The PDK used here is ASAP7 with modified .lib files: the timing, capacitance and power values were changed, while the .lef, .gds and wire RC files are unchanged. All results below are for the modified .lib, and differ from what the original PDK gives.

## config.mk

```make
export PLATFORM = asap7
export DESIGN_NAME = csr_unit_m
export DESIGN_NICKNAME = d
export VERILOG_FILES = /design/src/rtl/csr_pkg.sv /design/src/rtl/csr_counter.sv /design/src/rtl/csr_unit_m.sv
export SDC_FILE = /design/constraint.sdc
export NUM_CORES = 1
export LEC_CHECK = 0
export BUFFER_PORTS_ARGS = -buffer_cell BUFx2_ASAP7_75t_R
export CELL_PAD_IN_SITES_DETAIL_PLACEMENT = 1
export CELL_PAD_IN_SITES_GLOBAL_PLACEMENT = 1
export CORE_MARGIN = 2
export CORE_UTILIZATION = 48
export CORNER = TC
export DETAILED_ROUTE_END_ITERATION = 7
export MAX_ROUTING_LAYER = M5
export PLACE_DENSITY = 0.9
export SKIP_CTS_REPAIR_TIMING = 1
export SYNTH_ARGS = -nofsm -noshare
export SYNTH_HDL_FRONTEND = slang
export SYNTH_HIERARCHICAL = 1
export SYNTH_MINIMUM_KEEP_SIZE = 0
export SYNTH_SLANG_ARGS = --single-unit
export TC_NLDM_LIB_FILES = /design/modified/asap7sc7p5t_AO_RVT_TT_nldm_211120.lib /design/modified/asap7sc7p5t_INVBUF_RVT_TT_nldm_220122.lib /design/modified/asap7sc7p5t_OA_RVT_TT_nldm_211120.lib /design/modified/asap7sc7p5t_SIMPLE_RVT_TT_nldm_211120.lib /design/modified/asap7sc7p5t_SEQ_RVT_TT_nldm_220123.lib
```

## constraint.sdc

```tcl
# times in ps, capacitances in fF
create_clock -name clk -period 580 [get_ports clk]
set_input_delay 116 -clock clk [delete_from_list [all_inputs] [get_ports clk]]
set_output_delay 116 -clock clk [all_outputs]
set_load 2 [all_outputs]
```

## src/rtl/csr_pkg.sv

```systemverilog
// Shared constants and types for the machine-mode CSR unit.
// Holds CSR addresses, the funct3 encoding, mstatus/mip bit positions and WARL masks.
package csr_pkg;

    typedef enum logic [2:0] {
        CSR_RW  = 3'b001,
        CSR_RS  = 3'b010,
        CSR_RC  = 3'b011,
        CSR_RWI = 3'b101,
        CSR_RSI = 3'b110,
        CSR_RCI = 3'b111
    } csr_op_t;

    localparam logic [11:0] ADDR_MSTATUS       = 12'h300;
    localparam logic [11:0] ADDR_MISA          = 12'h301;
    localparam logic [11:0] ADDR_MIE           = 12'h304;
    localparam logic [11:0] ADDR_MTVEC         = 12'h305;
    localparam logic [11:0] ADDR_MCOUNTINHIBIT = 12'h320;
    localparam logic [11:0] ADDR_MHPMEVENT3    = 12'h323;
    localparam logic [11:0] ADDR_MSCRATCH      = 12'h340;
    localparam logic [11:0] ADDR_MEPC          = 12'h341;
    localparam logic [11:0] ADDR_MCAUSE        = 12'h342;
    localparam logic [11:0] ADDR_MTVAL         = 12'h343;
    localparam logic [11:0] ADDR_MIP           = 12'h344;
    localparam logic [11:0] ADDR_MCYCLE        = 12'hB00;
    localparam logic [11:0] ADDR_MINSTRET      = 12'hB02;
    localparam logic [11:0] ADDR_MHPMCOUNTER3  = 12'hB03;
    localparam logic [11:0] ADDR_MCYCLEH       = 12'hB80;
    localparam logic [11:0] ADDR_MINSTRETH     = 12'hB82;
    localparam logic [11:0] ADDR_MHPMCOUNTER3H = 12'hB83;
    localparam logic [11:0] ADDR_CYCLE         = 12'hC00;
    localparam logic [11:0] ADDR_INSTRET       = 12'hC02;
    localparam logic [11:0] ADDR_CYCLEH        = 12'hC80;
    localparam logic [11:0] ADDR_INSTRETH      = 12'hC82;
    localparam logic [11:0] ADDR_MVENDORID     = 12'hF11;
    localparam logic [11:0] ADDR_MARCHID       = 12'hF12;
    localparam logic [11:0] ADDR_MIMPID        = 12'hF13;
    localparam logic [11:0] ADDR_MHARTID       = 12'hF14;

    localparam int MSTATUS_MIE  = 3;
    localparam int MSTATUS_MPIE = 7;

    // Interrupt cause codes double as the mip/mie bit positions.
    localparam int IRQ_MSI = 3;
    localparam int IRQ_MTI = 7;
    localparam int IRQ_MEI = 11;

    localparam logic [31:0] MIE_MASK          = 32'h0000_0888;
    localparam logic [31:0] MTVEC_MASK        = ~32'h0000_0002;
    localparam logic [31:0] MEPC_MASK         = ~32'h0000_0003;
    localparam logic [31:0] MISA_VALUE        = 32'h4000_0100;
    localparam logic [31:0] INHIBIT_BASE_MASK = 32'h0000_0005;

endpackage

```

## src/rtl/csr_counter.sv

```systemverilog
// CNT_W-bit event counter exposed as two 32-bit CSR halves.
// A write to one half wins over the increment and leaves the other half untouched.
module csr_counter #(
    parameter int CNT_W = 64
) (
    input  logic        clk,
    input  logic        rst,
    input  logic        inc,
    input  logic        wr_lo,
    input  logic        wr_hi,
    input  logic [31:0] wdata,
    output logic [31:0] rd_lo,
    output logic [31:0] rd_hi
);

    logic [CNT_W-1:0] cnt;

    always_ff @(posedge clk or posedge rst) begin
        if (rst) begin
            cnt <= '0;
        end else if (wr_lo) begin
            cnt <= {cnt[CNT_W-1:32], wdata};
        end else if (wr_hi) begin
            cnt <= CNT_W'({wdata, cnt[31:0]});
        end else if (inc) begin
            cnt <= cnt + CNT_W'(1);
        end
    end

    assign rd_lo = cnt[31:0];
    assign rd_hi = 32'(cnt >> 32);

endmodule

```

## src/rtl/csr_unit_m.sv

```systemverilog
// Machine-mode CSR unit: WARL CSRs, illegal-access detection, trap/MRET, interrupts, counters.
// Define CSR_HPM_EN to implement mhpmcounter3.. and mhpmevent3.. (otherwise they read 0).
module csr_unit_m
    import csr_pkg::*;
#(
    parameter int          HART_ID     = 0,
    parameter int          VENDOR_ID   = 0,
    parameter logic [31:0] MTVEC_RESET = 32'h0000_0000,
    parameter int          CNT_W       = 64,
    parameter int          NUM_HPM     = 2
) (
    input  logic                                   clk,
    input  logic                                   rst,
    input  logic                                   csr_valid,
    input  logic [2:0]                             csr_op,
    input  logic [11:0]                            csr_addr,
    input  logic [31:0]                            csr_rs1_val,
    input  logic [4:0]                             csr_uimm,
    input  logic                                   csr_rd_nz,
    output logic [31:0]                            csr_rdata,
    output logic                                   csr_illegal,
    input  logic                                   trap_valid,
    input  logic [31:0]                            trap_cause,
    input  logic [31:0]                            trap_epc,
    input  logic [31:0]                            trap_tval,
    input  logic                                   mret,
    input  logic                                   instret_inc,
    input  logic [((NUM_HPM > 0) ? NUM_HPM : 1)-1:0] hpm_event,
    input  logic                                   irq_mtip,
    input  logic                                   irq_msip,
    input  logic                                   irq_meip,
    output logic [31:0]                            trap_vector,
    output logic [31:0]                            mepc_out,
    output logic                                   irq_pending
);

    localparam int HPM_SZ = (NUM_HPM > 0) ? NUM_HPM : 1;
`ifdef CSR_HPM_EN
    localparam logic [31:0] INHIBIT_MASK = INHIBIT_BASE_MASK | (((32'd1 << NUM_HPM) - 32'd1) << 3);
`else
    localparam logic [31:0] INHIBIT_MASK = INHIBIT_BASE_MASK;
`endif

    csr_op_t     op;
    logic        is_write_op;
    logic [31:0] src;
    logic [31:0] old_val;
    logic [31:0] new_val;
    logic [31:0] hpm_rd;
    logic        hpm_range;
    logic        hit;
    logic        we;
    logic        rd_en;
    logic        illegal;
    logic        commit;

    logic        mst_mie;
    logic        mst_mpie;
    logic [31:0] mie_q;
    logic [31:0] mip_q;
    logic [31:0] mtvec_q;
    logic [31:0] mepc_q;
    logic [31:0] mcause_q;
    logic [31:0] mtval_q;
    logic [31:0] mscratch_q;
    logic [31:0] inhibit_q;
    logic [31:0] mstatus_rd;
    logic [31:0] vec_base;

    logic [31:0] cyc_lo, cyc_hi, ins_lo, ins_hi;

    assign op          = csr_op_t'(csr_op);
    assign is_write_op = (csr_op[1:0] == 2'b01);
    assign src         = csr_op[2] ? {27'b0, csr_uimm} : csr_rs1_val;
    assign we          = csr_valid & (is_write_op | (csr_uimm != 5'd0));
    assign rd_en       = csr_valid & (csr_rd_nz | ~is_write_op);
    assign mstatus_rd  = {19'b0, 2'b11, 3'b0, mst_mpie, 3'b0, mst_mie, 3'b0};

    // Unused HPM CSR windows stay legal and read as zero.
    assign hpm_range = ((csr_addr[11:5] == 7'h58) || (csr_addr[11:5] == 7'h5C) ||
                        (csr_addr[11:5] == 7'h19)) && (csr_addr[4:0] >= 5'd3);

    always_comb begin
        hit     = 1'b1;
        old_val = '0;
        case (csr_addr)
            ADDR_MSTATUS:              old_val = mstatus_rd;
            ADDR_MISA:                 old_val = MISA_VALUE;
            ADDR_MIE:                  old_val = mie_q;
            ADDR_MTVEC:                old_val = mtvec_q;
            ADDR_MCOUNTINHIBIT:        old_val = inhibit_q;
            ADDR_MSCRATCH:             old_val = mscratch_q;
            ADDR_MEPC:                 old_val = mepc_q;
            ADDR_MCAUSE:               old_val = mcause_q;
            ADDR_MTVAL:                old_val = mtval_q;
            ADDR_MIP:                  old_val = mip_q;
            ADDR_MVENDORID:            old_val = 32'(VENDOR_ID);
            ADDR_MARCHID, ADDR_MIMPID: old_val = '0;
            ADDR_MHARTID:              old_val = 32'(HART_ID);
            ADDR_MCYCLE, ADDR_CYCLE:       old_val = cyc_lo;
            ADDR_MCYCLEH, ADDR_CYCLEH:     old_val = cyc_hi;
            ADDR_MINSTRET, ADDR_INSTRET:   old_val = ins_lo;
            ADDR_MINSTRETH, ADDR_INSTRETH: old_val = ins_hi;
            default: begin
                hit     = hpm_range;
                old_val = hpm_rd;
            end
        endcase
    end

    always_comb begin
        case (op)
            CSR_RW, CSR_RWI: new_val = src;
            CSR_RS, CSR_RSI: new_val = old_val | src;
            CSR_RC, CSR_RCI: new_val = old_val & ~src;
            default:         new_val = old_val;
        endcase
    end

    // funct3 000/100 are not CSR ops and are flagged rather than silently ignored.
    assign illegal = csr_valid & (~hit | (we & (csr_addr[11:10] == 2'b11)) |
                                  (csr_op[1:0] == 2'b00));
    assign commit  = we & ~illegal & ~trap_valid & ~mret;

    assign csr_rdata   = (rd_en & ~illegal) ? old_val : '0;
    assign csr_illegal = illegal;
    assign mepc_out    = mepc_q;
    assign irq_pending = mst_mie & (|(mip_q & mie_q));

    assign vec_base    = mtvec_q & ~32'd3;
    assign trap_vector = (mtvec_q[0] & trap_cause[31]) ?
                         vec_base + {25'b0, trap_cause[4:0], 2'b00} : vec_base;

    always_ff @(posedge clk or posedge rst) begin
        if (rst) begin
            mst_mie    <= 1'b0;
            mst_mpie   <= 1'b0;
            mie_q      <= '0;
            mip_q      <= '0;
            mtvec_q    <= MTVEC_RESET & ~32'd3;
            mepc_q     <= '0;
            mcause_q   <= '0;
            mtval_q    <= '0;
            mscratch_q <= '0;
            inhibit_q  <= '0;
        end else begin
            mip_q <= (32'(irq_msip) << IRQ_MSI) | (32'(irq_mtip) << IRQ_MTI) |
                     (32'(irq_meip) << IRQ_MEI);
            if (trap_valid) begin
                mepc_q   <= trap_epc & MEPC_MASK;
                mcause_q <= trap_cause;
                mtval_q  <= trap_tval;
                mst_mpie <= mst_mie;
                mst_mie  <= 1'b0;
            end else if (mret) begin
                mst_mie  <= mst_mpie;
                mst_mpie <= 1'b1;
            end else if (commit) begin
                case (csr_addr)
                    ADDR_MSTATUS: begin
                        mst_mie  <= new_val[MSTATUS_MIE];
                        mst_mpie <= new_val[MSTATUS_MPIE];
                    end
                    ADDR_MIE:           mie_q      <= new_val & MIE_MASK;
                    ADDR_MTVEC:         mtvec_q    <= new_val & MTVEC_MASK;
                    ADDR_MCOUNTINHIBIT: inhibit_q  <= new_val & INHIBIT_MASK;
                    ADDR_MSCRATCH:      mscratch_q <= new_val;
                    ADDR_MEPC:          mepc_q     <= new_val & MEPC_MASK;
                    ADDR_MCAUSE:        mcause_q   <= new_val;
                    ADDR_MTVAL:         mtval_q    <= new_val;
                    default: ;
                endcase
            end
        end
    end

    csr_counter #(.CNT_W(CNT_W)) u_mcycle (
        .clk   (clk),
        .rst   (rst),
        .inc   (~inhibit_q[0]),
        .wr_lo (commit && (csr_addr == ADDR_MCYCLE)),
        .wr_hi (commit && (csr_addr == ADDR_MCYCLEH)),
        .wdata (new_val),
        .rd_lo (cyc_lo),
        .rd_hi (cyc_hi)
    );

    csr_counter #(.CNT_W(CNT_W)) u_minstret (
        .clk   (clk),
        .rst   (rst),
        .inc   (instret_inc & ~inhibit_q[2]),
        .wr_lo (commit && (csr_addr == ADDR_MINSTRET)),
        .wr_hi (commit && (csr_addr == ADDR_MINSTRETH)),
        .wdata (new_val),
        .rd_lo (ins_lo),
        .rd_hi (ins_hi)
    );

`ifdef CSR_HPM_EN
    logic [HPM_SZ-1:0] hpm_ev_q;
    logic [31:0]       hpm_lo [HPM_SZ];
    logic [31:0]       hpm_hi [HPM_SZ];

    always_ff @(posedge clk or posedge rst) begin
        if (rst) begin
            hpm_ev_q <= '0;
        end else begin
            for (int i = 0; i < NUM_HPM; i++) begin
                if (commit && (csr_addr == ADDR_MHPMEVENT3 + 12'(i))) hpm_ev_q[i] <= new_val[0];
            end
        end
    end

    always_comb begin
        hpm_rd = '0;
        for (int i = 0; i < NUM_HPM; i++) begin
            if (csr_addr == ADDR_MHPMCOUNTER3 + 12'(i))  hpm_rd = hpm_lo[i];
            if (csr_addr == ADDR_MHPMCOUNTER3H + 12'(i)) hpm_rd = hpm_hi[i];
            if (csr_addr == ADDR_MHPMEVENT3 + 12'(i))    hpm_rd = {31'b0, hpm_ev_q[i]};
        end
    end

    for (genvar g = 0; g < NUM_HPM; g++) begin : g_hpm
        csr_counter #(.CNT_W(CNT_W)) u_cnt (
            .clk   (clk),
            .rst   (rst),
            .inc   (hpm_event[g] & hpm_ev_q[g] & ~inhibit_q[3+g]),
            .wr_lo (commit && (csr_addr == ADDR_MHPMCOUNTER3 + 12'(g))),
            .wr_hi (commit && (csr_addr == ADDR_MHPMCOUNTER3H + 12'(g))),
            .wdata (new_val),
            .rd_lo (hpm_lo[g]),
            .rd_hi (hpm_hi[g])
        );
    end
`else
    logic unused_hpm;
    assign unused_hpm = ^hpm_event;
    assign hpm_rd     = '0;
`endif

endmodule

```

## asap7_excerpts/config.mk

```make
# From asap7/config.mk (excerpt)
# The design's config.mk overrides what is set with ?=.
export DONT_USE_CELLS          = *x1p*_ASAP7* *xp*_ASAP7*
export DONT_USE_CELLS          += SDF* ICG*
export PLACE_DENSITY ?= 0.60
export MIN_ROUTING_LAYER       ?= M2
export MIN_CLK_ROUTING_LAYER   ?= M4
export MAX_ROUTING_LAYER       ?= M7
```

## asap7_excerpts/tech.lef

```lef
# From asap7/lef/asap7_tech_1x_201209.lef (excerpt)
LAYER M2
  TYPE ROUTING ;
  DIRECTION HORIZONTAL ;
  WIDTH 0.018 ;
  PITCH 0.045 0.036 ;
END M2
LAYER M3
  TYPE ROUTING ;
  DIRECTION VERTICAL ;
  PITCH 0.036 ;
  WIDTH 0.018 ;
END M3
LAYER M4
  TYPE ROUTING ;
  DIRECTION HORIZONTAL ;
  PITCH 0.048 ;
  WIDTH 0.024 ;
END M4
LAYER M5
  TYPE ROUTING ;
  DIRECTION VERTICAL ;
  PITCH 0.048 ;
  WIDTH 0.024 ;
END M5
LAYER M6
  TYPE ROUTING ;
  DIRECTION HORIZONTAL ;
  PITCH 0.064 ;
  WIDTH 0.032 ;
END M6
LAYER M7
  TYPE ROUTING ;
  DIRECTION VERTICAL ;
  PITCH 0.064 ;
  WIDTH 0.032 ;
  TYPE ROUTING ;
  DIRECTION VERTICAL ;
END M7
# From asap7/lef/asap7sc7p5t_28_R_1x_220121a.lef (excerpt)
SITE asap7sc7p5t
  CLASS CORE ;
  SIZE 0.054 BY 0.270 ;
END asap7sc7p5t
```

## asap7_excerpts/setRC.tcl

```tcl
# From asap7/setRC.tcl (excerpt)
# Resistance in kohm and capacitance in fF, per um of wire. Final timing uses extracted values instead.
set_layer_rc -layer M2 -resistance 4.62311E-02 -capacitance 1.84542E-01
set_layer_rc -layer M3 -resistance 3.63251E-02 -capacitance 1.53955E-01
set_layer_rc -layer M4 -resistance 2.03083E-02 -capacitance 1.89434E-01
set_layer_rc -layer M5 -resistance 1.93005E-02 -capacitance 1.71593E-01
set_layer_rc -layer M6 -resistance 1.18619E-02 -capacitance 1.76146E-01
set_layer_rc -layer M7 -resistance 1.25311E-02 -capacitance 1.47030E-01
set_wire_rc -signal -resistance 3.23151E-02 -capacitance 1.73323E-01
set_wire_rc -clock -resistance 5.13971E-02 -capacitance 1.44549E-01
```

## asap7_excerpts/modified/cells.lib

```liberty
/* modified .lib (not the original values) */
/* Excerpt of the modified library that the flow read. It holds, for a selection of cell families,
   the type with the most total area after synthesis (run 1). Some cells of the worst setup path
   after synthesis (run 1) are included. Delay tables are given for some arcs of that path, cut to
   the rows and columns near its slews and loads. Of an arc's conditions, only those that set its
   delay on the path are kept. Further tables are examples, with their first few index points only.
   Units and nominal conditions, the same in each file, are given once. Other cells, attributes and
   tables are omitted. */
/* /design/modified/asap7sc7p5t_AO_RVT_TT_nldm_211120.lib (modified) */
library (asap7sc7p5t_AO_RVT_TT_nldm_211120) {
  delay_model : table_lookup;
  capacitive_load_unit (1,ff);
  leakage_power_unit : "1pW";
  time_unit : "1ps";
  voltage_unit : "1V";
  nom_voltage : 0.7;
  lu_table_template (delay_template_7x7_x1) {
    variable_1 : input_net_transition;
    variable_2 : total_output_net_capacitance;
  }
  cell (AO21x1_ASAP7_75t_R) {
    area : 0.08748;
    leakage_power () {
      value : 258.439;
    }
    pin (Y) {
      direction : output;
      function : "(A1 * A2) + (B)";
      timing () {
        related_pin : "B";
        timing_sense : positive_unate;
        timing_type : combinational;
        when : "(!A1 * A2)";
        cell_rise (delay_template_7x7_x1) {
          index_1 ("5, 10, 20");
          index_2 ("0.72, 1.44");
          values ( \
            "10.8636, 13.3005", \
            "12.2565, 14.6982", \
            "14.6016, 17.0506" \
          );
        }
      }
    }
    pin (A1) {
      direction : input;
      capacitance : 0.606067;
      rise_capacitance : 0.606067;
      fall_capacitance : 0.596752;
    }
    pin (A2) {
      direction : input;
      capacitance : 0.621322;
      rise_capacitance : 0.621322;
      fall_capacitance : 0.620875;
    }
    pin (B) {
      direction : input;
      capacitance : 0.622103;
      rise_capacitance : 0.615316;
      fall_capacitance : 0.622103;
    }
  }
}
/* /design/modified/asap7sc7p5t_INVBUF_RVT_TT_nldm_220122.lib (modified) */
library (asap7sc7p5t_INVBUF_RVT_TT_nldm_211120) {
  lu_table_template (delay_template_7x7_x1) {
    variable_1 : input_net_transition;
    variable_2 : total_output_net_capacitance;
  }
  cell (BUFx2_ASAP7_75t_R) {
    area : 0.0729;
    leakage_power () {
      value : 184.175;
    }
    pin (Y) {
      direction : output;
      function : "A";
    }
    pin (A) {
      direction : input;
      capacitance : 0.646478;
      rise_capacitance : 0.646478;
      fall_capacitance : 0.646418;
    }
  }
  cell (BUFx4f_ASAP7_75t_R) {
    area : 0.11664;
    pin (Y) {
      direction : output;
      function : "A";
      timing () {
        related_pin : "A";
        timing_sense : positive_unate;
        timing_type : combinational;
        cell_fall (delay_template_7x7_x1) {
          index_1 ("5, 10, 20");
          index_2 ("5.76, 11.52, 23.04");
          values ( \
            "13.9995, 17.5345, 24.1254", \
            "15.1634, 18.7134, 25.3035", \
            "17.6397, 21.181, 27.7392" \
          );
        }
      }
    }
    pin (A) {
      direction : input;
      capacitance : 1.21507;
      rise_capacitance : 1.21507;
      fall_capacitance : 1.21454;
    }
  }
  cell (INVx1_ASAP7_75t_R) {
    area : 0.04374;
    leakage_power () {
      value : 121.758;
    }
    pin (Y) {
      direction : output;
      function : "!A";
      timing () {
        related_pin : "A";
        timing_sense : negative_unate;
        timing_type : combinational;
        cell_rise (delay_template_7x7_x1) {
          index_1 ("5, 10, 20");
          index_2 ("1.44, 2.88");
          values ( \
            "8.75871, 13.8622", \
            "10.3382, 15.4085", \
            "13.5891, 18.8365" \
          );
        }
      }
    }
    pin (A) {
      direction : input;
      capacitance : 0.731515;
      rise_capacitance : 0.731515;
      fall_capacitance : 0.731183;
    }
  }
}
/* /design/modified/asap7sc7p5t_OA_RVT_TT_nldm_211120.lib (modified) */
library (asap7sc7p5t_OA_RVT_TT_nldm_211120) {
  lu_table_template (delay_template_7x7_x1) {
    variable_1 : input_net_transition;
    variable_2 : total_output_net_capacitance;
  }
  power_lut_template (power_template_7x7_x1) {
    variable_1 : input_transition_time;
    variable_2 : total_output_net_capacitance;
  }
  cell (OA21x2_ASAP7_75t_R) {
    area : 0.10206;
    leakage_power () {
      value : 209.83;
    }
    pin (Y) {
      direction : output;
      function : "(A1 * B) + (A2 * B)";
      timing () {
        related_pin : "A1";
        timing_sense : positive_unate;
        timing_type : combinational;
        cell_rise (delay_template_7x7_x1) {
          index_1 ("20, 40");
          index_2 ("1.44, 2.88");
          values ( \
            "29.2137, 33.3037", \
            "35.5054, 39.6839" \
          );
        }
      }
      internal_power () {
        related_pin : "B";
        when : "(!A1 * A2)";
        rise_power (power_template_7x7_x1) {
          index_1 ("5, 10");
          index_2 ("1.44, 2.88, 5.76");
          values ( \
            "0.106412, 0.111554, 0.116771", \
            "0.104143, 0.109131, 0.114481" \
          );
        }
      }
    }
    pin (A1) {
      direction : input;
      capacitance : 0.477028;
      rise_capacitance : 0.470545;
      fall_capacitance : 0.477028;
    }
    pin (A2) {
      direction : input;
      capacitance : 0.503006;
      rise_capacitance : 0.502175;
      fall_capacitance : 0.503006;
    }
    pin (B) {
      direction : input;
      capacitance : 0.492482;
      rise_capacitance : 0.492482;
      fall_capacitance : 0.485995;
    }
  }
}
/* /design/modified/asap7sc7p5t_SIMPLE_RVT_TT_nldm_211120.lib (modified) */
library (asap7sc7p5t_SIMPLE_RVT_TT_nldm_211120) {
  lu_table_template (delay_template_7x7_x1) {
    variable_1 : input_net_transition;
    variable_2 : total_output_net_capacitance;
  }
  power_lut_template (power_template_7x7_x1) {
    variable_1 : input_transition_time;
    variable_2 : total_output_net_capacitance;
  }
  cell (AND2x2_ASAP7_75t_R) {
    area : 0.08748;
    pin (Y) {
      direction : output;
      function : "(A * B)";
      timing () {
        related_pin : "B";
        timing_sense : positive_unate;
        timing_type : combinational;
        cell_rise (delay_template_7x7_x1) {
          index_1 ("10, 20, 40, 80");
          index_2 ("1.44, 2.88");
          values ( \
            "21.2524, 24.8939", \
            "24.331, 27.9456", \
            "29.4775, 33.1804", \
            "36.2846, 40.0278" \
          );
        }
      }
    }
    pin (A) {
      direction : input;
      capacitance : 0.425327;
      rise_capacitance : 0.425327;
      fall_capacitance : 0.413691;
    }
    pin (B) {
      direction : input;
      capacitance : 0.463163;
      rise_capacitance : 0.462902;
      fall_capacitance : 0.463163;
    }
  }
  cell (AND3x1_ASAP7_75t_R) {
    area : 0.08748;
    leakage_power () {
      value : 148.117;
    }
    pin (Y) {
      direction : output;
      function : "(A * B * C)";
    }
    pin (A) {
      direction : input;
      capacitance : 0.518984;
      rise_capacitance : 0.51841;
      fall_capacitance : 0.518984;
    }
    pin (B) {
      direction : input;
      capacitance : 0.486653;
      rise_capacitance : 0.486653;
      fall_capacitance : 0.476169;
    }
    pin (C) {
      direction : input;
      capacitance : 0.486015;
      rise_capacitance : 0.486015;
      fall_capacitance : 0.474564;
    }
  }
  cell (MAJx2_ASAP7_75t_R) {
    area : 0.13122;
    leakage_power () {
      value : 265.465;
    }
    pin (Y) {
      direction : output;
      function : "(A * B) + (A * C) + (B * C)";
      timing () {
        related_pin : "A";
        timing_sense : positive_unate;
        timing_type : combinational;
        cell_rise (delay_template_7x7_x1) {
          index_1 ("5, 10, 20");
          index_2 ("1.44, 2.88, 5.76");
          values ( \
            "24.6413, 29.0139, 36.4381", \
            "26.3187, 30.6826, 38.1064", \
            "29.9969, 34.3436, 41.7666" \
          );
        }
      }
    }
    pin (A) {
      direction : input;
      capacitance : 0.507975;
      rise_capacitance : 0.507666;
      fall_capacitance : 0.507975;
    }
    pin (B) {
      direction : input;
      capacitance : 0.958553;
      rise_capacitance : 0.950955;
      fall_capacitance : 0.958553;
    }
    pin (C) {
      direction : input;
      capacitance : 0.815159;
      rise_capacitance : 0.815159;
      fall_capacitance : 0.814451;
    }
  }
  cell (NAND2x1_ASAP7_75t_R) {
    area : 0.08748;
    leakage_power () {
      value : 180.646;
    }
    pin (Y) {
      direction : output;
      function : "(!A) + (!B)";
      timing () {
        related_pin : "A";
        timing_sense : negative_unate;
        timing_type : combinational;
        cell_rise (delay_template_7x7_x1) {
          index_1 ("40, 80");
          index_2 ("0.72, 1.44, 2.88");
          values ( \
            "27.091, 32.1568, 40.8244", \
            "37.0728, 44.2563, 55.8192" \
          );
        }
      }
    }
    pin (A) {
      direction : input;
      capacitance : 0.960478;
      rise_capacitance : 0.960478;
      fall_capacitance : 0.925352;
    }
    pin (B) {
      direction : input;
      capacitance : 0.960621;
      rise_capacitance : 0.959178;
      fall_capacitance : 0.960621;
    }
  }
  cell (NOR2x1_ASAP7_75t_R) {
    area : 0.08748;
    leakage_power () {
      value : 172.332;
    }
    pin (Y) {
      direction : output;
      function : "(!A * !B)";
      timing () {
        related_pin : "B";
        timing_sense : negative_unate;
        timing_type : combinational;
        cell_rise (delay_template_7x7_x1) {
          index_1 ("20, 40");
          index_2 ("0.72, 1.44");
          values ( \
            "13.2601, 17.0912", \
            "16.9296, 22.047" \
          );
        }
      }
    }
    pin (A) {
      direction : input;
      capacitance : 0.961306;
      rise_capacitance : 0.925193;
      fall_capacitance : 0.961306;
    }
    pin (B) {
      direction : input;
      capacitance : 0.976493;
      rise_capacitance : 0.976493;
      fall_capacitance : 0.974122;
    }
  }
  cell (OR3x1_ASAP7_75t_R) {
    area : 0.08748;
    leakage_power () {
      value : 118.544;
    }
    pin (Y) {
      direction : output;
      function : "(A) + (B) + (C)";
      timing () {
        related_pin : "C";
        timing_sense : positive_unate;
        timing_type : combinational;
        cell_rise (delay_template_7x7_x1) {
          index_1 ("20, 40");
          index_2 ("1.44, 2.88");
          values ( \
            "17.5808, 22.2207", \
            "21.1617, 25.8358" \
          );
        }
      }
      internal_power () {
        related_pin : "C";
        rise_power (power_template_7x7_x1) {
          index_1 ("5, 10, 20");
          index_2 ("0.72, 1.44");
          values ( \
            "0.0879045, 0.0915824", \
            "0.0846635, 0.088273", \
            "0.08129, 0.0841124" \
          );
        }
      }
    }
    pin (A) {
      direction : input;
      capacitance : 0.692066;
      rise_capacitance : 0.692066;
      fall_capacitance : 0.689612;
    }
    pin (B) {
      direction : input;
      capacitance : 0.647083;
      rise_capacitance : 0.633839;
      fall_capacitance : 0.647083;
    }
    pin (C) {
      direction : input;
      capacitance : 0.647417;
      rise_capacitance : 0.632938;
      fall_capacitance : 0.647417;
    }
  }
  cell (TIEHIx1_ASAP7_75t_R) {
    area : 0.04374;
    leakage_power () {
      value : 1.46431;
    }
    pin (H) {
      direction : output;
      function : "1";
    }
  }
  cell (XNOR2x2_ASAP7_75t_R) {
    area : 0.16038;
    leakage_power () {
      value : 518.016;
    }
    pin (Y) {
      direction : output;
      function : "(A * B) + (!A * !B)";
      timing () {
        related_pin : "A";
        timing_sense : positive_unate;
        timing_type : combinational;
        when : "B";
        cell_rise (delay_template_7x7_x1) {
          index_1 ("5, 10, 20");
          index_2 ("1.44, 2.88, 5.76");
          values ( \
            "15.4174, 18.0193, 22.4877", \
            "16.2303, 18.8319, 23.3011", \
            "17.8131, 20.4061, 24.8586" \
          );
        }
      }
    }
    pin (A) {
      direction : input;
      capacitance : 1.12828;
      rise_capacitance : 1.12334;
      fall_capacitance : 1.12828;
    }
    pin (B) {
      direction : input;
      capacitance : 1.0908;
      rise_capacitance : 1.0908;
      fall_capacitance : 0.969493;
    }
  }
}
/* /design/modified/asap7sc7p5t_SEQ_RVT_TT_nldm_220123.lib (modified) */
library (asap7sc7p5t_SEQ_RVT_TT_nldm_220123) {
  lu_table_template (delay_template_7x7) {
    variable_1 : input_net_transition;
    variable_2 : total_output_net_capacitance;
  }
  power_lut_template (passive_power_template_7x1) {
    variable_1 : input_transition_time;
  }
  cell (DFFASRHQNx1_ASAP7_75t_R) {
    area : 0.37908;
    leakage_power () {
      value : 392.435;
    }
    pin (QN) {
      direction : output;
      function : "IQN";
      timing () {
        related_pin : "CLK";
        timing_sense : non_unate;
        timing_type : rising_edge;
        cell_rise (delay_template_7x7) {
          index_1 ("5, 10, 20");
          index_2 ("0.72, 1.44, 2.88");
          values ( \
            "66.1589, 72.8497, 83.8521", \
            "68.3838, 75.0723, 86.0822", \
            "72.7123, 79.4231, 90.4211" \
          );
        }
      }
    }
    pin (CLK) {
      direction : input;
      capacitance : 0.384206;
      rise_capacitance : 0.384206;
      fall_capacitance : 0.38271;
      internal_power () {
        when : "(!D * !RESETN * !SETN * !QN)";
        rise_power (passive_power_template_7x1) {
          index_1 ("5, 10");
          values ( \
            "0.221622, 0.21921" \
          );
        }
      }
    }
    pin (D) {
      direction : input;
      capacitance : 0.466194;
      rise_capacitance : 0.466194;
      fall_capacitance : 0.463767;
    }
    pin (RESETN) {
      direction : input;
      capacitance : 0.614026;
      rise_capacitance : 0.614026;
      fall_capacitance : 0.611979;
    }
    pin (SETN) {
      direction : input;
      capacitance : 0.895944;
      rise_capacitance : 0.894109;
      fall_capacitance : 0.895944;
    }
    ff (IQN,IQNN) {
      clear : "!SETN";
      clocked_on : "CLK";
      next_state : "!D";
      preset : "!RESETN";
    }
  }
}
```

# results with the modified .lib
* Use of the excerpt's cells after synthesis (run 1) *
cells by type
  library cell      number  total area (µm²)
  DFFASRHQNx1       295     111.829
  OA21x2            237     24.188
  OR3x1             270     23.620
  BUFx2             210     15.309
  INVx1             314     13.734
  AO21x1            146     12.772
  AND3x1            130     11.372
  XNOR2x2           70      11.227
  NAND2x1           113     9.885
  AND2x2            87      7.611
  NOR2x1            64      5.599
  BUFx4f            5       0.583
  MAJx2             4       0.525
  TIEHIx1           3       0.131
  other types (37)  640     81.575
  total             2588    329.960

* Worst setup path after synthesis (run 1), arc by arc *
No wires, ideal clock.

start of the path
  kind = input to register
  arrival at the input port = 116.0 ps

arcs
  library cell  timing arc  transitions  input transition (ps)  fanout  load (fF)  arc delay (ps)  output arrival (ps)
  BUFx4f        A->Y        fall->fall   0.0                    10      6.73       13.4            129.4
  INVx1         A->Y        fall->rise   10.8                   4       2.18       13.2            142.6
  AND3x1        A->Y        rise->rise   19.5                   2       2.62       35.3            177.9
  BUFx2         A->Y        rise->rise   29.2                   10      6.90       24.7            202.7
  OA21x2        A1->Y       rise->rise   23.1                   1       0.95       28.8            231.5
  AOI221x1      C->Y        rise->fall   11.6                   1       0.50       8.7             240.2
  AO32x1        A3->Y       fall->fall   16.9                   5       4.17       37.0            277.2
  NOR2x1        B->Y        fall->rise   26.8                   3       1.43       18.8            295.9
  AND2x2        B->Y        rise->rise   23.4                   2       0.97       24.0            320.0
  AND3x1        C->Y        rise->rise   10.2                   1       0.65       24.2            344.1
  BUFx2         A->Y        rise->rise   12.8                   10      6.05       20.3            364.4
  INVx1         A->Y        rise->fall   20.5                   10      6.68       27.5            391.9
  NAND2x1       A->Y        fall->rise   41.9                   3       2.04       36.4            428.3
  OR4x1         A->Y        rise->rise   39.9                   7       5.13       31.6            459.9
  OR3x1         C->Y        rise->rise   37.8                   2       1.58       21.2            481.1
  AND3x1        C->Y        rise->rise   14.1                   1       0.62       24.7            505.8
  AO21x1        B->Y        rise->rise   12.1                   1       0.47       11.9            517.7

at the end point
  data arrival time = 517.7 ps
  data required time = 556.1 ps
  path slack = 38.4 ps

# results with the modified .lib
==> flow_summary.toml, run 1 <==
[floorplanning]
core_area_sq_um = 677
rows = 96
die_y_microns = 30.2
dieArea_sq_um = 913
start_util_pct = 48.7
die_w_microns = 30.2
io_pins = 258

[timing]
slew_violations = 31
holdWs_ps = 43.3
totalNegativeSetupSlack_ps = 0
fmax_mhz = 1760
max-slew-margin-rel_pct = -5.36
setup-violations-final = 0
tightestPinTransition_ps = 337
finClkSkew_ps = 11.3
fin_crit_ps = 568
period_share_pct = 98.0
hold_viol = 0
grt_setup_unrepaired = "no"

[yosys]
synth-compound-area-share_pct = 27.2
postSynth.asyncResetShare_pct = 100
synth.ff_latch_count = 295
syn_area_sq_um = 330
avgSynthCellArea_sq_um = 0.127
yosys_warnings = 34
synth_adder_area_share_pct = 0.221
synth_top_flop_cell = "DFFASRHQNx1"
yosysSeqAreaShare_pct = 33.9
synth.distinct_cells = 51
syn_inst = 2588
synth_comb_area_leader = "compound AO/OA/AOI/OAI gates"
synth-simple-area-share_pct = 24.7
synth_xor_area_share_pct = 4.13

[global_route]
grt_max_degree = 127
grt_overflow = 0
grt_pass1_wl_mm = 17.1
track_usage_pct = 19.5
grt_pass1_vias = 26100

[layout]
utilization_pct = 53.7
fin_nets = 3156
drive_above_1_share_pct = 31.3
stdcell_count = 3244
diodes = 0
syn_to_final_growth_pct = 10.3

[detailed_routing]
drt_iter0_markers = 1334
vias = 30100
wl_mm = 12.1
ant_nets = 0
viasPerCell = 9.28
wire_per_inst_microns = 3.73
drc_errors = 0
firstDrtPassIters = 4

[critical_path]
cp-end-kind = "primary output"
timing_worst_setup_path_type = "reg2out"
critPathArrivalTime_ps = 452
required_ps = 464
startpoint_type = "flop"
crit_fanout = 6
reg2reg_depth = 6

[cts]
clk_path_buf_depth = 3
cts-htree-levels = 1
root_buffer = "BUFx8"
cts.sinks = 295
clk_pin_slew_ps = 13
cts_tree = "built"
cts_buffers = 16
clock_latency_ps = 67

[placement]
port_buffers = 249
hpwl_mm = 9.16
gp_congestion = 0.756
placedCellCount = 3218

[worst_hold_path]
hold_class = "in2reg"
hold_depth = 1

[power_and_ir_drop]
power_uw = 1060
ir_drop_mv = 2.18
power_leakage_uw = 0.471
power.density_mw_per_mm2 = 2910

[run_status]
violations = "max-slew violations"
status = "complete, but fails checks"

[flow_run]
drv_cap = 0
state kept, by name, indices dropped and copies added (netlist names):
signal and count:
inhibit_q 2, mcause_q 32, mepc_out 30, mie_q 3, mip_q 3, mscratch_q 32, mst_mie 1, mst_mpie 1
mtval_q 32, mtvec_q 31, u_mcycle/cnt 64, u_minstret/cnt 64
routing by layer:
layer	track usage, %	wire (microns)	vias up
M7	-	0	-
M6	-	0	0
M5	2.68	382	0
M4	6.25	2250	354
M3	30.6	5830	3696
M2	33.7	3630	16400
M1	-	-	9720
final timing paths:
kind	start	to	slack, ps
setup / recovery	mtvec_q[6]$_DFFE_PP0P_	trap_vector[31]	12
hold / removal	irq_meip	mip_q[11]$_DFF_PP0_	43
setup reg to reg	u_mcycle/cnt[35]$_DFFE_PP0P_	u_mcycle/cnt[53]$_DFFE_PP0P_	143
hold reg to reg	u_minstret/cnt[55]$_DFFE_PP0P_	u_minstret/cnt[55]$_DFFE_PP0P_	78
max in group asynchronous	rst	mscratch_q[20]$_DFFE_PP0P_	357
min in group asynchronous	rst	mscratch_q[14]$_DFFE_PP0P_	61
cell type report:
cell class              instances  area (sq um)
inverters                     314          13.9
clock buffers                  22          5.44
fillers                      4815           313
repair buffers                339          26.3
tie cells                     299          13.1
flip-flops and latches        295           112
multi-input cells            1730           186
clock inverters                 4         0.933
well taps                     241          7.03
logic make-up after synthesis:
kind of cell | count (synthesis)
DFF | 295
adders and majority gates | 5
other | 4
buffers and inverters | 559
AOI/OAI and AO/OA | 765
and+or+nand+nor | 875
xor gates and xnor gates | 85
worst max-delay path, cell delays in order (launching register included):
cell	delay [ps]
DFFASRHQNx1	112
XNOR2x2	29
NAND2x1	13
OR4x1	32
AO211x2	22
AO21x1	30
OR5x1	59
OR5x1	45
XOR2x2	24
BUFx2	15
cell usage in the layout (no fill, tap or decap), types with 70 or more instances in the layout:
| cell type | synthesis | layout |
|---|---|---|
| DFFASRHQNx1 | 295 | 295 |
| AND2x2 | 87 | 87 |
| BUFx2 | 210 | 249 |
| TIEHIx1 | 3 | 295 |
| XNOR2x2 | 70 | 70 |
| OR3x1 | 270 | 270 |
| INVx1 | 314 | 307 |
| AO21x1 | 146 | 146 |
| AND3x1 | 130 | 130 |
| NAND2x1 | 113 | 112 |
| OR4x1 | 91 | 91 |
| BUFx3 | 27 | 87 |
| OA21x2 | 237 | 237 |
stage by stage:
| step | setup WS (ps) | area (sq um) |
|---|---|---|
| finish | 11.7 | 364 |
| global route | 4.11 | 364 |
| CTS | 0.0353 | 364 |
| detailed placement | 11.1 | 358 |
| global placement | 21.0 | 358 |
| floorplan | 38.4 | 343 |
power by group:
group          switching (uW)  leakage, uW  total, uW  internal, uW
sequential               34.3       0.0736        461           427
combinational             171        0.385        261          89.6
clock                     216       0.0129        337           121
total                     421        0.471       1060           638
Yosys cell counts (15+ instances only):
cell type	count	area share, %
BUFx2	210	4.6
NOR2x1	64	1.7
OAI21x1	56	2.0
BUFx3	27	0.72
OR2x2	28	0.74
OA21x2	237	7.3
AO21x1	146	3.9
NAND2x1	113	3.0
OA211x2	59	2.1
AND3x1	130	3.4
OR3x1	270	7.2
AO22x1	18	0.72
OA33x2	26	1.1
INVx1	314	4.2
AOI221x1	34	2.1
AOI22x1	41	1.8
AO32x1	38	1.3
AND2x2	87	2.3
XNOR2x2	70	3.4
XOR2x2	15	0.73
OR4x1	91	2.8
OR5x1	44	1.6
DFFASRHQNx1	295	34
AOI21x1	36	1.3
OAI22x1	29	1.3
(Power assumes the default switching activity.)
==> inputs of run 2 (changes only) <==
--- a/config.mk
+++ b/config.mk
@@ -17,7 +17,5 @@
 export SKIP_CTS_REPAIR_TIMING = 1
 export SYNTH_ARGS = -nofsm -noshare
 export SYNTH_HDL_FRONTEND = slang
-export SYNTH_HIERARCHICAL = 1
-export SYNTH_MINIMUM_KEEP_SIZE = 0
 export SYNTH_SLANG_ARGS = --single-unit
 export TC_NLDM_LIB_FILES = /design/modified/asap7sc7p5t_AO_RVT_TT_nldm_211120.lib /design/modified/asap7sc7p5t_INVBUF_RVT_TT_nldm_220122.lib /design/modified/asap7sc7p5t_OA_RVT_TT_nldm_211120.lib /design/modified/asap7sc7p5t_SIMPLE_RVT_TT_nldm_211120.lib /design/modified/asap7sc7p5t_SEQ_RVT_TT_nldm_220123.lib
# results with the modified .lib
==> run 2 against run 1 <==
  * The flow finishes with violations (negative setup slack)
  * Global-route usage up 4.0 points
  * Final cell count up 3.0%
  * Non-clock buffer count up 65
  * Die area up 0.86%
  * Sequential share of layout area down 1.0 points
  * Critical endpoint unchanged
  * Clock power up 2%
  * Critical path type unchanged
  * Clock skew down 2.7 ps
  * Register-to-register slack worse by 79 ps
  * Synthesized area up 0.99%
==> flow_summary.toml, run 2 <==
[run_status]
status = "complete, but fails checks"
violations = "negative setup slack"

[power_and_ir_drop]
power_switching_uw = 402
ir_drop_mv = 2.26
pwr-share-clk_pct = 34.0
combPwrFrac_pct = 20.6
power.share.sequential_pct = 45.3
power.density_mw_per_mm2 = 2690
internal-power_uw = 612
power_uw = 1010
power_leakage_uw = 0.516
p_sw_share_pct = 39.6

[detailed_routing]
drt_iter0_markers = 1376
ant_nets = 0
drc_errors = 0
wire_per_inst_microns = 4.44
firstDrtPassIters = 4
viasPerCell = 10.1
wl_mm = 14.8
vias = 33700

[yosys]
avgSynthCellArea_sq_um = 0.128
synth_top_cells_by_area = "DFFASRHQNx1, AO21x1, OA21x2, BUFx2, OR4x1"
synth_xor_area_share_pct = 1.25
syn_inst = 2597
synth-compound-area-share_pct = 31.3
synth_commonest_cells = "DFFASRHQNx1, AO21x1, BUFx2, INVx1, OA21x2"
synth.ff_latch_count = 295
synth_most_common_cell = "DFFASRHQNx1"
yosysTopAreaCellShare_pct = 33.6
synth.distinct_cells = 46
postSynth.asyncResetShare_pct = 100
synth_top_area_cell = "DFFASRHQNx1"
synth_comb_area_leader = "compound AO/OA/AOI/OAI gates"
yosys_warnings = 1
yosysSeqAreaShare_pct = 33.6
synth-simple-area-share_pct = 26.0
synth_top_flop_cell = "DFFASRHQNx1"
synth_adder_area_share_pct = 0.302
syn_area_sq_um = 333

[timing]
setup-violations-final = 22
hold_viol = 0
fin_ws_ps = -184
tightestPinTransition_ps = 317
finClkSkew_ps = 8.58
slew_violations = 0
max-slew-margin-rel_pct = 0.845
period_share_pct = 132
fmax_mhz = 1310
fin_crit_ps = 764
grt_setup_unrepaired = "yes"

[floorplanning]
rows = 96
dieArea_sq_um = 921
start_util_pct = 49.0
die_w_microns = 30.3
io_pins = 258
core_area_sq_um = 680
die_y_microns = 30.3

[layout]
top_regs = "u_mcycle.cnt x64, u_minstret.cnt x64"
diodes = 0
syn_to_final_growth_pct = 13.0
drive_above_1_share_pct = 32.2
final_cell_mix = "DFFASRHQNx1, TIEHIx1, AO21x1"
fin_nets = 3254

[placement]
gp_congestion = 0.813
port_buffers = 249
hpwl_mm = 11.3
dpl_worst_slack_ps = -149

[cts]
root_buffer = "BUFx8"
cts_buffers = 16
clk_pin_slew_ps = 15
cts_tree = "built"
cts.sinks = 295
clk_path_buf_depth = 3
clock_latency_ps = 66
cts-htree-levels = 1

[global_route]
grt_max_degree = 117
grt_pass1_vias = 28200
m4_usage_pct = 9.13
top_usage_layer = "M2"
track_usage_pct = 23.5
grt_overflow = 0
use_m3_pct = 36.3
use_m2_pct = 37.5
grt_pass1_wl_mm = 20.1

[critical_path]
slowest_stage = "DFFASRHQNx1"
crit_fanout = 2
cp-end-kind = "primary output"
max_stage_delay_ps = 81
crit_chain = "INVx1, AND2x4, FAx1, MAJx2, MAJx2, FAx1, NAND2x1, BUFx3, OR5x1, OR5x1, OR5x1, OR5x1, OR5x1, OR3x1, NOR2x1, XNOR2x2, BUFx3"
critPathArrivalTime_ps = 648
timing_worst_setup_path_type = "reg2out"
startpoint_type = "flop"
required_ps = 464
cpMostUsedCell = "OR5x1"

[flow_run]
drv_cap = 0

[worst_hold_path]
hold_class = "in2async"
## run 2: final timing paths
check                                               from                              to  slack (ps)  cells after the start
setup / recovery                  mtvec_q[2]$_DFFE_PP0P_                 trap_vector[31]        -184                     17
hold / removal                                       rst         mtvec_q[15]$_DFFE_PP0P_          40                      2
setup reg to reg           u_minstret.cnt[1]$_DFFE_PP0P_  u_minstret.cnt[63]$_DFFE_PP0P_          64                     11
hold reg to reg                  mtval_q[16]$_DFFE_PP0P_         mtval_q[16]$_DFFE_PP0P_          71                      1
max in group asynchronous                            rst         mcause_q[8]$_DFFE_PP0P_         376                      3
min in group clk                                irq_msip              mip_q[3]$_DFF_PP0_          43                      1
## run 2: power by group through the flow
stage | registers [uW] | logic, uW | clock network [uW]
after floorplan | 458 | 135 | 0
after detailed placement | 465 | 199 | 0
final | 460 | 209 | 345
after CTS | 458 | 201 | 336
after global routing | 458 | 213 | 353
after global placement | 464 | 196 | 0
## run 2: final cells by class
class	instances	area (sq um)
tap	241	7.03
multi-input combinational	1874	196
clock inverter	6	0.467
inverter	201	8.88
sequential	295	112
fill	4950	304
tie	299	13.1
clock buffer	22	5.73
timing repair buffer	404	33.0
## run 2: cell families after synthesis
| kind of cell | count (synthesis) |
|---|---|
| compound gates | 916 |
| xor+xnor | 26 |
| fa+ha+maj | 6 |
| buf+inv | 426 |
| flops | 295 |
| other cells | 2 |
| simple gates | 926 |
## run 2: metal layers
metal / wire [microns] / vias up
M7: 0 / -
M6: 0 / 0
M5: 877 / 0
M4: 3250 / 706
M3: 6890 / 4724
M2: 3810 / 18000
M1: - / 10300
## run 2: worst max-delay path, delay by kind of cell (launching register included)
family | cells | cell delay, ps
xor gates and xnor gates | 1 | 27
adders and majority gates | 4 | 141
buffers and inverters | 3 | 46
DFF | 1 | 81
and+or+nand+nor | 9 | 285
## run 2: metrics by stage
step | area (sq um) | util (%) | hold WS (ps) | TNS, ps | cells
after floorplan | 346 | - | 65.7 | -833 | 2894
after global placement | 368 | 54.1 | 69.0 | -1142 | 3303
after detailed placement | 368 | 54.1 | 70.0 | -1317 | 3303
after CTS | 374 | 55.0 | 42.8 | -2340 | 3331
after global routing | 376 | 55.3 | 41.1 | -2427 | 3342
final | 376 | 55.3 | 39.5 | -2195 | 3342
==> inputs of run 3 (changes only) <==
--- a/config.mk
+++ b/config.mk
@@ -12,8 +12,7 @@
 export CORE_UTILIZATION = 48
 export CORNER = TC
 export DETAILED_ROUTE_END_ITERATION = 7
-export MAX_ROUTING_LAYER = M5
-export PLACE_DENSITY = 0.9
+export PLACE_DENSITY = 0.94
 export SKIP_CTS_REPAIR_TIMING = 1
 export SYNTH_ARGS = -nofsm -noshare
 export SYNTH_HDL_FRONTEND = slang
# results with the modified .lib
==> run 3 against run 2 <==
  * Sequential share of layout area hardly changed
  * The run still ends with negative setup slack unresolved
  * Largest cell class unchanged
  * Final cell count unchanged
  * Clock power grew 6.4%
  * Wire length fell by 0.47%
  * Clock skew shrank 0.26 ps
  * Global-route usage decreased by 5.5 points
  * Largest power group unchanged
  * Die area stayed put
  * Core utilization rose by 0.077 points
==> flow_summary.toml, run 3 (synthesis gave the netlist of run 2 again) <==
[timing]
slew_violations = 0
setup-violations-final = 21
grt_setup_unrepaired = "yes"
fin_ws_ps = -197
max-slew-margin-rel_pct = 35.1
fmax_mhz = 1290
finClkSkew_ps = 8.32
tightestPinTransition_ps = 208
hold_viol = 0
period_share_pct = 134
fin_crit_ps = 777

[worst_hold_path]
hold_class = "in2reg"

[critical_path]
worst-r2r-setup-slack_ps = 76
startpoint_type = "flop"
startpoint = "mtvec_q[2]$_DFFE_PP0P_"
reg2reg_depth = 9
rr_startpoint = "u_mcycle.cnt[1]$_DFFE_PP0P_"
timing_worst_setup_path_type = "reg2out"
critPathArrivalTime_ps = 661
r2r-end = "u_mcycle.cnt[48]$_DFFE_PP0P_"
required_ps = 464
crit_end = "trap_vector[31]"
cp-end-kind = "primary output"
crit_fanout = 3

[layout]
top_regs = "u_mcycle.cnt x64, u_minstret.cnt x64"
fin_area_sq_um = 377
fin_nets = 3255
diodes = 0
drive_above_1_share_pct = 32.2
final_cell_mix = "DFFASRHQNx1, TIEHIx1, AO21x1"
syn_to_final_growth_pct = 13.1
num-fill-cells = 4884

[cts]
cts-htree-levels = 1
cts.sinks = 295
clk_path_buf_depth = 3
cts_buffers = 16
cts_tree = "built"
clk_pin_slew_ps = 14
root_buffer = "BUFx8"
clock_latency_ps = 65

[floorplanning]
io_pins = 258
dieArea_sq_um = 921
rows = 96
die_y_microns = 30.3
die_w_microns = 30.3
start_util_pct = 49.0
core_area_sq_um = 680

[detailed_routing]
vias = 33500
ant_nets = 0
wl_mm = 14.8
wl_m3_mm = 6.54
top_layer = "M7"
wire_per_inst_microns = 4.41
wl_m4_mm = 3.38
viasPerCell = 10.0
drc_errors = 0
drt_iter0_markers = 1350
drt-m2-wl_mm = 3.47
firstDrtPassIters = 5

[placement]
dpl_worst_slack_ps = -151
gp_congestion = 0.718
dpl-instance-area_sq_um = 368
hpwl_mm = 11.3
port_buffers = 249

[global_route]
track_usage_pct = 18.0
grt_pass1_vias = 28700
grt_max_degree = 85
grt_pass1_wl_mm = 20.0
grt_overflow = 0

[flow_run]
drv_cap = 0

[power_and_ir_drop]
ir_drop_mv = 2.01
power_leakage_uw = 0.516
power.density_mw_per_mm2 = 2750

[run_status]
status = "complete, but fails checks"
violations = "negative setup slack"
run 3: cell count changes in the layout (fill, tap and decap cells not counted):
cell | previous run | this run
BUFx3 | 160 | 167
BUFx6f | 17 | 11
INVx3 | 4 | 1
BUFx24 | 0 | 2
INVx4 | 2 | 0
AND2x2 | 85 | 86
AND2x4 | 4 | 3
BUFx10 | 2 | 3
BUFx2 | 228 | 227
BUFx4f | 1 | 2
BUFx5 | 1 | 2
run 3: layout make-up:
class	count	area, sq um	share of cell area [%]
multi-input cells	1874	196	52.1
flip-flops and latches	295	112	29.7
repair buffers	405	32.8	8.69
tie cells	299	13.1	3.47
inverters	201	8.88	2.36
well taps	241	7.03	1.86
clock buffers	26	6.97	1.85
clock inverters	1	0.0729	0.0193
run 3: worst max-delay path, cell delays in order, from the launching register on:
cell and delay (ps):
DFFASRHQNx1 86, INVx1 17, AND2x4 21, FAx1 26, MAJx2 44, MAJx2 34, FAx1 37, NAND2x1 22
BUFx3 18, OR5x1 35, OR5x1 40, OR5x1 45, OR5x1 45, OR5x1 38, OR3x1 30, NOR2x1 16
XNOR2x2 26, BUFx3 13
run 3: worst min path at each step:
stage	from	endpoint	cells past startpoint
2_1_floorplan	mtval_q[11]$_DFFE_PP0P_	mtval_q[11]$_DFFE_PP0P_	1
3_3_place_gp	mtval_q[11]$_DFFE_PP0P_	mtval_q[11]$_DFFE_PP0P_	1
3_5_place_dp	mtval_q[16]$_DFFE_PP0P_	mtval_q[16]$_DFFE_PP0P_	1
4_1_cts	irq_meip	mip_q[11]$_DFF_PP0_	1
5_1_grt	irq_mtip	mip_q[7]$_DFF_PP0_	1
6_report	irq_mtip	mip_q[7]$_DFF_PP0_	1
run 3: per-stage QoR:
stage	hold WS [ps]	std cells	total power (uW)	utilization [%]	TNS (ps)
2_1_floorplan	65.7	2894	593	-	-833
3_3_place_gp	70.1	3306	661	54.1	-1149
3_5_place_dp	70.5	3306	666	54.1	-1371
4_1_cts	45.3	3333	1020	55.2	-2354
5_1_grt	42.6	3342	1050	55.4	-2526
6_report	45.4	3342	1040	55.4	-2288
run 3: layer usage:
metal,vias up,GRT usage [%]
M1,10300,-
M2,17500,34.4
M3,4787,33.8
M4,873,12.1
M5,115,7.66
M6,18,1.31
M7,-,0.709
run 3: report_power, final:
group          switching [uW]  internal [uW]
combinational             148           61.6
sequential               35.1            424
clock                     214            153
total                     398            639
